[src/rtl/gpu_defs.sv]
// gpu_defs: shared display geometry defaults, pixel-entry field widths and scheduler states
package gpu_defs;

    localparam int H_RES_DEF   = 640;
    localparam int V_RES_DEF   = 480;
    localparam int COLOR_W_DEF = 12;
    localparam int ADDR_W_DEF  = 19;
    localparam int COORD_W     = 10;

    typedef enum logic {
        IDLE = 1'b0,
        FILL = 1'b1
    } state_t;

endpackage

[src/rtl/pixel_fifo.sv]
// pixel_fifo: synchronous FIFO with flush, accepting a push while full when a pop happens in the same cycle
module pixel_fifo #(
    parameter int WIDTH = 32,
    parameter int DEPTH = 4
) (
    input  logic                     clk,
    input  logic                     reset,
    input  logic                     push,
    input  logic                     pop,
    input  logic                     flush,
    input  logic [WIDTH-1:0]         din,
    output logic [WIDTH-1:0]         dout,
    output logic                     full,
    output logic                     empty,
    output logic [$clog2(DEPTH):0]   count
);
    localparam int AW = $clog2(DEPTH);

    logic [WIDTH-1:0] mem [DEPTH];
    logic [AW-1:0]    rd_ptr, wr_ptr;
    logic             do_pop, do_push;

    assign empty   = (count == '0);
    assign full    = (count == (AW+1)'(DEPTH));
    assign do_pop  = pop && !empty && !flush;
    assign do_push = push && (flush || !full || do_pop);
    assign dout    = mem[rd_ptr];

    // flush empties the queue, yet a push in the same cycle still lands as the sole entry
    always_ff @(posedge clk) begin
        if (reset) begin
            rd_ptr <= '0;
            wr_ptr <= '0;
            count  <= '0;
        end else if (flush) begin
            rd_ptr <= '0;
            wr_ptr <= push ? AW'(1) : '0;
            count  <= push ? (AW+1)'(1) : '0;
        end else begin
            rd_ptr <= do_pop ? rd_ptr + AW'(1) : rd_ptr;
            wr_ptr <= do_push ? wr_ptr + AW'(1) : wr_ptr;
            count  <= count + (do_push ? (AW+1)'(1) : '0) - (do_pop ? (AW+1)'(1) : '0);
        end
    end

    // storage write; after a flush the new entry goes to slot 0
    always_ff @(posedge clk) begin
        if (do_push) mem[flush ? '0 : wr_ptr] <= din;
    end

endmodule

[src/rtl/pixel_write_scheduler.sv]
// pixel_write_scheduler: queues pixel writes and full-frame fills, issuing framebuffer writes only on blanking grants
module pixel_write_scheduler
    import gpu_defs::*;
#(
    parameter int H_RES      = H_RES_DEF,
    parameter int V_RES      = V_RES_DEF,
    parameter int ADDR_W     = ADDR_W_DEF,
    parameter int COLOR_W    = COLOR_W_DEF,
    parameter int FIFO_DEPTH = 4
) (
    input  logic               i_clk,
    input  logic               i_reset,
    input  logic               i_set_pixel,
    input  logic [9:0]         i_pixel_x,
    input  logic [9:0]         i_pixel_y,
    input  logic [COLOR_W-1:0] i_color,
    input  logic               i_fill,
    input  logic               i_blank,
    output logic               o_fb_we,
    output logic [ADDR_W-1:0]  o_fb_addr,
    output logic [COLOR_W-1:0] o_fb_data,
    output logic               o_busy,
    output logic               o_overflow
);
    localparam int ENTRY_W = 2*COORD_W + COLOR_W;
    localparam int CNT_W   = $clog2(FIFO_DEPTH) + 1;
    localparam logic [ADDR_W-1:0] LAST = ADDR_W'(H_RES*V_RES - 1);

    state_t             state, state_nxt;
    logic [ADDR_W-1:0]  fill_cnt, pix_addr, addr_nxt;
    logic [COLOR_W-1:0] fill_color, data_nxt, hcolor;
    logic [ENTRY_W-1:0] head;
    logic [CNT_W-1:0]   count;
    logic [COORD_W-1:0] hx, hy;
    logic               full, empty, pop, push_ok, in_range, we_nxt, busy_nxt;

    assign {hx, hy, hcolor} = head;

    pixel_fifo #(.WIDTH(ENTRY_W), .DEPTH(FIFO_DEPTH)) u_fifo (
        .clk   (i_clk),
        .reset (i_reset),
        .push  (i_set_pixel),
        .pop   (pop),
        .flush (i_fill),
        .din   ({i_pixel_x, i_pixel_y, i_color}),
        .dout  (head),
        .full  (full),
        .empty (empty),
        .count (count)
    );

    if (H_RES == 640) begin : g_shift
        assign pix_addr = (ADDR_W'(hy) << 9) + (ADDR_W'(hy) << 7) + ADDR_W'(hx);
    end else begin : g_mul
        assign pix_addr = ADDR_W'(hy) * ADDR_W'(H_RES) + ADDR_W'(hx);
    end

    assign in_range = (32'(hx) < H_RES) && (32'(hy) < V_RES);
    assign pop      = (state == IDLE) && !empty && i_blank && !i_fill;
    assign push_ok  = i_set_pixel && (i_fill || !full || pop);

    // next state and next values of the registered write port; a fill request preempts any write this cycle
    always_comb begin
        state_nxt = state;
        we_nxt    = 1'b0;
        addr_nxt  = '0;
        data_nxt  = '0;
        if (i_fill) begin
            state_nxt = FILL;
        end else if (state == FILL && i_blank) begin
            we_nxt    = 1'b1;
            addr_nxt  = fill_cnt;
            data_nxt  = fill_color;
            state_nxt = (fill_cnt == LAST) ? IDLE : FILL;
        end else if (pop && in_range) begin
            we_nxt   = 1'b1;
            addr_nxt = pix_addr;
            data_nxt = hcolor;
        end
        busy_nxt = (state_nxt == FILL) || push_ok || (count > CNT_W'(pop));
    end

    // state register
    always_ff @(posedge i_clk) begin
        if (i_reset) state <= IDLE;
        else         state <= state_nxt;
    end

    // fill sequencing plus registered framebuffer port, busy and sticky overflow
    always_ff @(posedge i_clk) begin
        if (i_reset) begin
            fill_cnt   <= '0;
            fill_color <= '0;
            o_fb_we    <= 1'b0;
            o_fb_addr  <= '0;
            o_fb_data  <= '0;
            o_busy     <= 1'b0;
            o_overflow <= 1'b0;
        end else begin
            if (i_fill) begin
                fill_cnt   <= '0;
                fill_color <= i_color;
            end else if (state == FILL && i_blank) begin
                fill_cnt <= (fill_cnt == LAST) ? '0 : fill_cnt + ADDR_W'(1);
            end
            o_fb_we    <= we_nxt;
            o_fb_addr  <= addr_nxt;
            o_fb_data  <= data_nxt;
            o_busy     <= busy_nxt;
            o_overflow <= o_overflow || (i_set_pixel && !push_ok);
        end
    end

endmodule

[config.mk]
export PLATFORM = ihp-sg13g2
export DESIGN_NAME = pixel_write_scheduler
export DESIGN_NICKNAME = d
export VERILOG_FILES = /design/src/rtl/gpu_defs.sv /design/src/rtl/pixel_fifo.sv /design/src/rtl/pixel_write_scheduler.sv
export SDC_FILE = /design/constraint.sdc
export NUM_CORES = 1
export LEC_CHECK = 0
export BUFFER_PORTS_ARGS = -buffer_cell sg13g2_buf_1
export CAP_MARGIN = 25
export CORE_ASPECT_RATIO = 1.5
export CORE_MARGIN = 22
export CORE_UTILIZATION = 50
export DETAILED_ROUTE_END_ITERATION = 10
export GPL_TIMING_DRIVEN = 0
export HOLD_SLACK_MARGIN = 0.1
export PLACE_DENSITY = 0.81
export SYNTH_ARGS = -nofsm -noshare
export SYNTH_HDL_FRONTEND = slang
export SYNTH_SLANG_ARGS = --single-unit
[constraint.sdc]
create_clock -name i_clk -period 2.4 [get_ports i_clk]
set_input_delay 0.48 -clock i_clk [delete_from_list [all_inputs] [get_ports i_clk]]
set_output_delay 0.48 -clock i_clk [all_outputs]
set_load 0.03 [all_outputs]
Word level (Yosys, flattened, before mapping)
Memories as Yosys holds them, arrays and structs flattened. A register that Yosys moved wholly into a read port is not among the register bits.
Cells that the tools add are included.
{"block": "word_totals", "reg_bits": 73, "ramBits": 128, "input_bits": 37, "out_inout_bits": 34, "mem_count": 1}
{"memory": "u_fifo.mem", "words": 4, "width": 32, "rd": 1, "rd_ports_with_merged_regs": 1, "write_ports": 1, "line": "pixel_fifo.sv:19", "source": "logic [WIDTH-1:0] mem [DEPTH];"}
{"block": "classes", "n_addsub": 7, "n_lt_le_gt_ge": 3, "eq_ne": 2, "mux": 22, "bitwise": 1, "reduce_logical": 24}
{"op": "$mux 19", "count": 3}
{"op": "$mux 12", "count": 2}
{"op": "$add 19x1->19 const B", "count": 1}
{"op": "$add 19x10->19", "count": 1}
{"op": "$add 19x17->19", "count": 1}
{"op": "$eq 19x19->1 const B", "count": 1}
{"op": "$logic_and 1x1->1", "count": 11}
{"op": "$mux 1", "count": 11}
{"op": "$lt 10x10->1 const B", "count": 1}
{"op": "$lt 10x9->1 const B", "count": 1}
{"op": "$mux 2", "count": 5}
{"op": "$logic_or 1x1->1", "count": 6}
{"op": "$add 2x1->2 const B", "count": 2}
{"op": "$logic_not 1->1", "count": 4}
{"op": "$add 3x3->3", "count": 1}
{"op": "$eq 3x3->1 const B", "count": 1}
{"op": "$gt 3x1->1", "count": 1}
{"op": "$logic_not 3->1", "count": 1}
{"op": "$mux 3", "count": 1}
{"op": "$sub 3x3->3", "count": 1}
{"op": "$reduce_bool 2->1", "count": 1}
{"op": "$reduce_or 2->1", "count": 1}
{"op": "$not 1->1", "count": 1}

Longest topological paths before layout
Gate-level depths: netlist of run 1.
{"block": "depth", "ltp_word": 13, "mapped_depth": 16}

Cells and area by module
Synthesis of run 1 repeated with hierarchy kept, for this count alone.
{"block": "hier_totals", "hier_cells": 855, "area_unflattened_um2": 18741.7}
{"mod": "pixel_fifo", "instances": 1, "cells_per_inst": 387, "area_each_um2": 11637.6, "seq_area_each_um2": 6711.5}
{"mod": "pixel_write_scheduler", "instances": 1, "cells_per_inst": 468, "area_each_um2": 7104.2, "seq_area_each_um2": 3233.3}

Worst setup path before layout of run 1
No wires, ideal clock.
{"block": "synth_timing", "path_type": "reg-to-reg", "start": "reg (tool-made name)", "end": "reg o_fb_addr[17]", "arrival_ns": 1.896, "t_required_ns": 2.281, "path_slack_ns": 0.385, "path_stages_with_launch": 16, "path_buffers": 4, "synth_period_minus_slack_ns": 2.015, "path_cell_list": "dfrbpq_1 -> buf_16 -> buf_16 -> mux4_1 -> buf_4 -> o21ai_1 -> nand2_2 -> nor3_2 -> or4_2 -> nand3_1 -> a221oi_1 -> buf_2 -> o21ai_1 -> o21ai_1 -> nand3_1 -> a21o_1"}
{"item": "end signal: assignment", "line": "pixel_write_scheduler.sv:107", "source": "o_fb_addr <= addr_nxt;"}
{"item": "end: declaration", "line": "pixel_write_scheduler.sv:20", "source": "output logic [ADDR_W-1:0] o_fb_addr,"}

==> results of run 1 <==
[power groups by stage]
stage	clock, W	combinational, W	sequential, W
finish	0.00286	0.000831	0.00511
global route	0.00299	0.000917	0.00513
CTS	0.00288	0.000809	0.00511
detailed placement	0	0.000788	0.00515
global placement	0	0.000751	0.00513
floorplan	0	0.000596	0.00510
[worst reg2reg max path: stages (launching register included)]
cell	delay (ns)
dfrbpq_2	0.20
buf_16	0.08
buf_16	0.07
buf_16	0.07
buf_1	0.11
buf_1	0.18
buf_1	0.42
buf_1	0.24
buf_2	0.27
mux4_1	0.33
a22oi_1	0.09
nor2_1	0.09
[cells in the final DEF, fill, tap and decap left out, types with 4 or more instances in the layout]
cell      count
mux4_1       32
buf_8         7
nand2_1      45
tiehi       203
nor3_1       14
a22oi_1      32
nand3_1      18
nor2_1       83
mux2_1      129
nor2b_1       8
a221oi_1      4
buf_1       179
inv_1        15
dfrbpq_1    202
xor2_1       16
a21oi_1      32
nand3b_1      4
and2_1       11
nand4_1       6
a21o_1        6
xnor2_1      24
o21ai_1      28
buf_16       32
nand2b_1     16
buf_2        10
[per-stage QoR]
| stage | TNS, ns | hold WS (ns) | setup WS [ns] |
|---|---|---|---|
| floorplan | 0 | 0.284 | 0.385 |
| global placement | 0 | 0.294 | 0.0158 |
| detailed placement | -6.74 | 0.297 | -0.335 |
| CTS | 0 | 0.306 | 0.00202 |
| global route | -0.0210 | 0.319 | -0.0210 |
| finish | 0 | 0.307 | 0.0951 |
[layout make-up]
cell class	count	area, sq um
Timing Repair Buffer	129	998
Buffer	67	604
Fill cell	1674	13100
Inverter	16	88.9
Clock buffer	34	1430
Multi-Input combinational cell	528	7080
Tie cell	203	1470
Sequential cell	203	9950
[path summary, 6_finish.rpt]
path | from | depth (start not counted) | end
worst min-delay path | fill_color[3] | 2 | fill_color[3]
worst max register to register | flip-flop | 11 | o_fb_data[11]
worst min register to register | fill_color[3] | 2 | fill_color[3]
worst max-delay path | flip-flop | 11 | o_fb_data[11]
[registers in the layout (all words and copies together), names as in the netlist, named ones only]
| signal | flops |
|---|---|
| o_fb_data | 12 |
| fill_cnt | 19 |
| u_fifo.mem | 128 |
| u_fifo.rd_ptr | 2 |
| o_fb_addr | 19 |
| o_busy | 1 |
| o_overflow | 1 |
| u_fifo.count | 3 |
| state | 1 |
| o_fb_we | 1 |
| fill_color | 12 |
| u_fifo.wr_ptr | 2 |
[cell families (layout without fill, tap and decap cells)]
group,after synthesis,count (layout),share of synthesized area
AO/OA/AOI/OAI,102,102,0.0579
other,1,203,0.000410
XOR/XNOR,40,40,0.0328
multiplexers,161,161,0.201
AND/OR/NAND/NOR,225,225,0.107
buffers and inverters,83,246,0.0386
flip-flops,203,203,0.562
[timing repair]
item / CTS / global route
gates resized for setup: 6 / 11
setup buffers: 6 / 13
pin swaps: 3 / 12
endpoints found under the setup margin: 30 / 14
[routing by layer]
metal | GRT usage | up-vias | wire length [microns]
Metal2 | 0.229 | 3206 | 19200
Metal4 | 0.00381 | 2 | 1660
Metal3 | 0.105 | 209 | 12400
Metal1 | - | 3599 | -
Metal5 | 0 | - | 2
==> impl_results.md, run 1 <==
* Max-slew violation count at 0
* Critical Path, Cell by Cell: buf_16, buf_16, buf_16, buf_1, buf_1, buf_1, buf_1, buf_2, mux4_1, a22oi_1, nor2_1
* Int Power at 0.00730 W
* Post-synth top area share at 0.562
* Final period util at 0.960
* Input/output buffers at 67
* Top cell by count, worst path: buf_1
* Status: completed
* Final Hold Viols at 0
* CTS sink cnt at 203
* Synth area leaders: dfrbpq_1 (56%), mux2_1 (13%), mux4_1 (6.9%)
* Synthesized area per cell at 21.7 sq um
* GR Util All Layers at 0.0809
* Cell area after synthesis at 17700 sq um
* Warnings, synthesis at 1
* Syn Inst Count at 815
* Antenna cell count at 0
* Nets@finish at 1216
* Critical path arrival at 2.46 ns
* Sequential share of power at 0.580
* Post-route antenna net violation count at 0
* I/O pins at 71
* Hold_buf cts at 0
* Delay-heaviest family, CP: buffers and inverters
* CTS tree: done
* Final Cell Area at 21600 sq um
* PwrDens at 407 nW/um^2
* Die Width at 198 microns
* Slew at the pin closest to its max-slew limit at 0.480 ns
* FMAX at 434 MHz
* Clk pwr share at 0.325
* Slew HR at 0.809
* Placed Instances at 1128
* Routed wire length at 33300 microns
* Worst-path maximum fanout at 8
* Largest net degree at the start of global routing at 9
* Via-to-Cell Ratio at 5.95
* Seq/Total Area, Yosys at 0.562
* Die area at 54200 sq um
* Core Rows at 60
* Commonest cells in the synthesized netlist: dfrbpq_1 (203), mux2_1 (129), nor2_1 (84), buf_1 (57), nand2_1 (45)
* R2R Setup Slk at 0.1 ns
* Count leader, synth: dfrbpq_1
* Worst-path clk slew at 0.03 ns
* Die Y-Extent at 274 microns
* First-pass GRT wire length at 50400 microns
* Pwr Total at 0.00881 W
* Max-fanout violation count at 0
* Syn-to-layout area delta at 22.2%
* Initial antenna violation count at 0
* Synthesized flop and latch total at 203
* Clock Path Buffers at 3
* GP Congestion at 0.512
* Unique masters post-synth at 35
* Tapcells at 0
* Placed inst area at 20000 sq um
* Hold WC Path Type: flip-flop to flip-flop
* Prevailing post-synth register cell: dfrbpq_1
* Clock buffer count from CTS at 31
* Final HPWL DP at 25500 microns
* Sw Ratio at 0.171
* Worst Setup Path Type: flip-flop to flip-flop
* Vias at 7016
* CTS H-Tree Depth at 2
* Cell taking the most area after synthesis: dfrbpq_1
* DR WL/cell at 28.2 microns
* Vias in the first global route at 6914
* Startpoint Class: flip-flop
* Worst skew pair latency at 0.30 ns
* Slowest CP cell: buf_1
* Max incr delay on CP at 0.42 ns
* GRT overflow at 0
* Core Util, Final at 0.623
* Psw at 0.00151 W
* Worst Skew at 0.00804 ns
* Final setup violation count at 0
* Leakage power at 957 nW
* Starting Density at 0.510
* Peak supply drop at 8780 uV
* Clk root buf: buf_8
* Combinational group share of total power at 0.094
* Placeable Area at 34700 sq um
* CP bufs+invs at 8
* Share of cells above drive strength 1 at 0.0500
* TritonRoute pass-1 iters at 5
* DRC Markers at 0
* Max-cap violations at 0
* Tmin final at 2.30 ns
* Critical path data required time at 2.55 ns
* Element type at the critical path end: flip-flop
* Post-route insts no fill at 1180
* Drt initial violations at 427
Power figures use the tool's default switching activity.
==> inputs of run 2 (changes only) <==
--- a/config.mk
+++ b/config.mk
@@ -13,7 +13,7 @@
 export DETAILED_ROUTE_END_ITERATION = 10
 export GPL_TIMING_DRIVEN = 0
 export HOLD_SLACK_MARGIN = 0.1
-export PLACE_DENSITY = 0.81
+export PLACE_DENSITY = 0.84
 export SYNTH_ARGS = -nofsm -noshare
 export SYNTH_HDL_FRONTEND = slang
 export SYNTH_SLANG_ARGS = --single-unit
==> constraint.sdc (replaced) <==
create_clock -name i_clk -period 2.1 [get_ports i_clk]
set_input_delay 0.42 -clock i_clk [delete_from_list [all_inputs] [get_ports i_clk]]
set_output_delay 0.42 -clock i_clk [all_outputs]
set_load 0.03 [all_outputs]
==> impl_results.md, run 2 (synthesized netlist as in run 1, its figures left out) <==
* Status: finished, violations left (was completed)
* Clk root buf: buf_8 (unchanged)
* Max-fanout violation count at 0 (unchanged)
* Slew HR at 0.864 (was 0.809)
* Failing checks: negative setup slack
* Vias in the first global route at 7190 (was 6914)
* TritonRoute pass-1 iters at 4 (was 5)
* Largest net degree at the start of global routing at 9 (unchanged)
* CTS sink cnt at 203 (unchanged)
* Leakage power at 962 nW (was 957 nW)
* Core Rows at 60 (unchanged)
* R2R Setup Slk at -0.23 ns (was 0.1 ns)
* Max-cap violations at 0 (unchanged)
* Input/output buffers at 67 (unchanged)
* Critical path arrival at 2.51 ns (was 2.46 ns)
* Vias at 7161 (was 7016)
* Placed Instances at 1128 (unchanged)
* Worst-path maximum fanout at 7 (was 8)
* Metal3 usage at 0.108 (was 0.105)
* Critical path data required time at 2.28 ns (was 2.55 ns)
* Worst Setup Path Type: flip-flop to flip-flop (unchanged)
* CTS H-Tree Depth at 2 (unchanged)
* DR WL/cell at 28.7 microns (was 28.2 microns)
* Hold_buf cts at 0 (unchanged)
* Die Y-Extent at 274 microns (unchanged)
* Slew at the pin closest to its max-slew limit at 0.341 ns (was 0.480 ns)
* Hold path start: fill_color[11] (was fill_color[3])
* Hold path depth at 2 (unchanged)
* FMAX at 429 MHz (was 434 MHz)
* Final setup violation count at 5 (was 0)
* Fill count at 1601 (was 1674)
* GP Congestion at 0.516 (was 0.512)
* Peak supply drop at 4980 uV (was 8780 uV)
* CTS tree: done (unchanged)
* Nets@finish at 1227 (was 1216)
* Routed wire length at 34200 microns (was 33300 microns)
* Area occupied by multi-input gates at 7140 sq um (was 7080 sq um)
* Final Hold Viols at 0 (unchanged)
* Tmin final at 2.33 ns (was 2.30 ns)
* RSZ-0062 raised after global routing: true
* Die area at 54200 sq um (unchanged)
* Core Util, Final at 0.628 (was 0.623)
* Worst-path clk slew at 0.03 ns (about the same)
* PwrDens at 465 nW/um^2 (was 407 nW/um^2)
* Antenna cell count at 0 (unchanged)
* Hold WC Path Type: flip-flop to flip-flop (unchanged)
* Worst skew pair latency at 0.30 ns (about the same)
* GRT overflow at 0 (unchanged)
* Element type at the critical path end: flip-flop (unchanged)
* I/O pins at 71 (unchanged)
* Placeable Area at 34700 sq um (unchanged)
* Place WS at -0.641 ns (was -0.335 ns)
* Final HPWL DP at 25300 microns (was 25500 microns)
* Starting Density at 0.510 (unchanged)
* Metal4 usage at 0.00543 (was 0.00381)
* Die Width at 198 microns (unchanged)
* DRC Markers at 0 (unchanged)
* Post-route antenna net violation count at 0 (unchanged)
* Max-slew violation count at 0 (unchanged)
* Share of cells above drive strength 1 at 0.0672 (was 0.0500)
* Max reg flops at 128 (unchanged)
* Clock buffer count from CTS at 31 (unchanged)
* Worst reg-to-reg path cell count at 18 (was 11)
* GR Util All Layers at 0.0834 (was 0.0809)
* Initial antenna violation count at 0 (unchanged)
* Drt initial violations at 463 (was 427)
* Clock Path Buffers at 3 (unchanged)
* Worst Skew at 0.00556 ns (was 0.00804 ns)
* Final period util at 1.11 (was 0.960)
* Largest registers: u_fifo.mem: 128 flops, fill_cnt: 19 flops, o_fb_addr: 19 flops (unchanged)
* First-pass GRT wire length at 52000 microns (was 50400 microns)
* Startpoint Class: flip-flop (unchanged)
* Sequential cell area at 9950 sq um (unchanged)
* Grt peak-use layer: Metal2 (unchanged)
* Worst Hold End: fill_color[11] (was fill_color[3])
* Post-route worst setup slack at -0.231 ns (was 0.0951 ns)
* Global Route Metal2 Usage at 0.235 (was 0.229)
* Post-route insts no fill at 1191 (was 1180)
* Syn-to-layout area delta at 23.1% (was 22.2%)
* Tapcells at 0 (unchanged)
* Biggest register: u_fifo.mem (unchanged)
* Most frequent cells in the layout: tiehi (203), dfrbpq_1 (202), buf_1 (178), mux2_1 (129), nor2_1 (83) (was tiehi (203), dfrbpq_1 (202), buf_1 (179), mux2_1 (129), nor2_1 (83))
* RR Endpoint: o_fb_addr[17] (was o_fb_data[11])
* Commonest non-fill, non-tap cell in the layout: tiehi (unchanged)
* Pwr Total at 0.0101 W (was 0.00881 W)
* Hold_ws at 0.304 ns (was 0.307 ns)
* Via-to-Cell Ratio at 6.01 (was 5.95)
run 2: power by group:
| part | total, W | switching, W | internal (W) |
|---|---|---|---|
| logic | 0.000986 | 0.000508 | 0.000478 |
| registers | 0.00585 | 0.000137 | 0.00571 |
| clock network | 0.00330 | 0.00113 | 0.00217 |
run 2: how the worst max path moves through the flow:
stage | slack [ns] | from | end
after floorplan | 0.08 | flip-flop | o_fb_addr[17]
after global placement | -0.19 | flip-flop | o_fb_addr[17]
after detailed placement | -0.64 | flip-flop | o_fb_addr[17]
after CTS | -0.12 | flip-flop | o_fb_addr[16]
after global routing | -0.33 | flip-flop | o_fb_addr[17]
final | -0.23 | flip-flop | o_fb_addr[17]
run 2: layer usage:
metal,share of wire,wire length (microns),vias up
Metal3,0.37,12600,247
Metal2,0.58,19700,3276
Metal5,0,0,-
Metal4,0.054,1840,0
Metal1,-,-,3638
run 2: stage by stage:
stage / area, sq um / setup TNS [ns]
2_1_floorplan: 19200 / 0
3_3_place_gp: 19700 / -2.09
3_5_place_dp: 20000 / -23.29
4_1_cts: 21700 / -0.328
5_1_grt: 21800 / -1.68
6_report: 21800 / -0.792
run 2: critical path: stages (launching register included):
cell and delay [ns]:
dfrbpq_2 0.20, buf_16 0.08, buf_16 0.07, buf_16 0.07, mux4_1 0.28, buf_2 0.11
xor2_1 0.10, nor4_2 0.16, o21ai_1 0.10, buf_2 0.11, or4_2 0.27, nand3_1 0.06
a221oi_1 0.08, buf_2 0.12, buf_1 0.07, nor3_1 0.10, nor2_1 0.06, nand3_1 0.05
a21o_1 0.11
run 2: layout make-up:
cell class,count,share of cell area
inverters,16,0.00416
multi-input cells,528,0.327
plain buffers,67,0.0278
flip-flops and latches,203,0.456
repair buffers,140,0.0511
clock buffers,34,0.0658
tie cells,203,0.0676
run 2: timing repair:
item,4_1_cts,5_1_grt
setup buffers,26,6
setup endpoints to repair,32,123
gates resized for setup,31,9
pin swaps,23,12
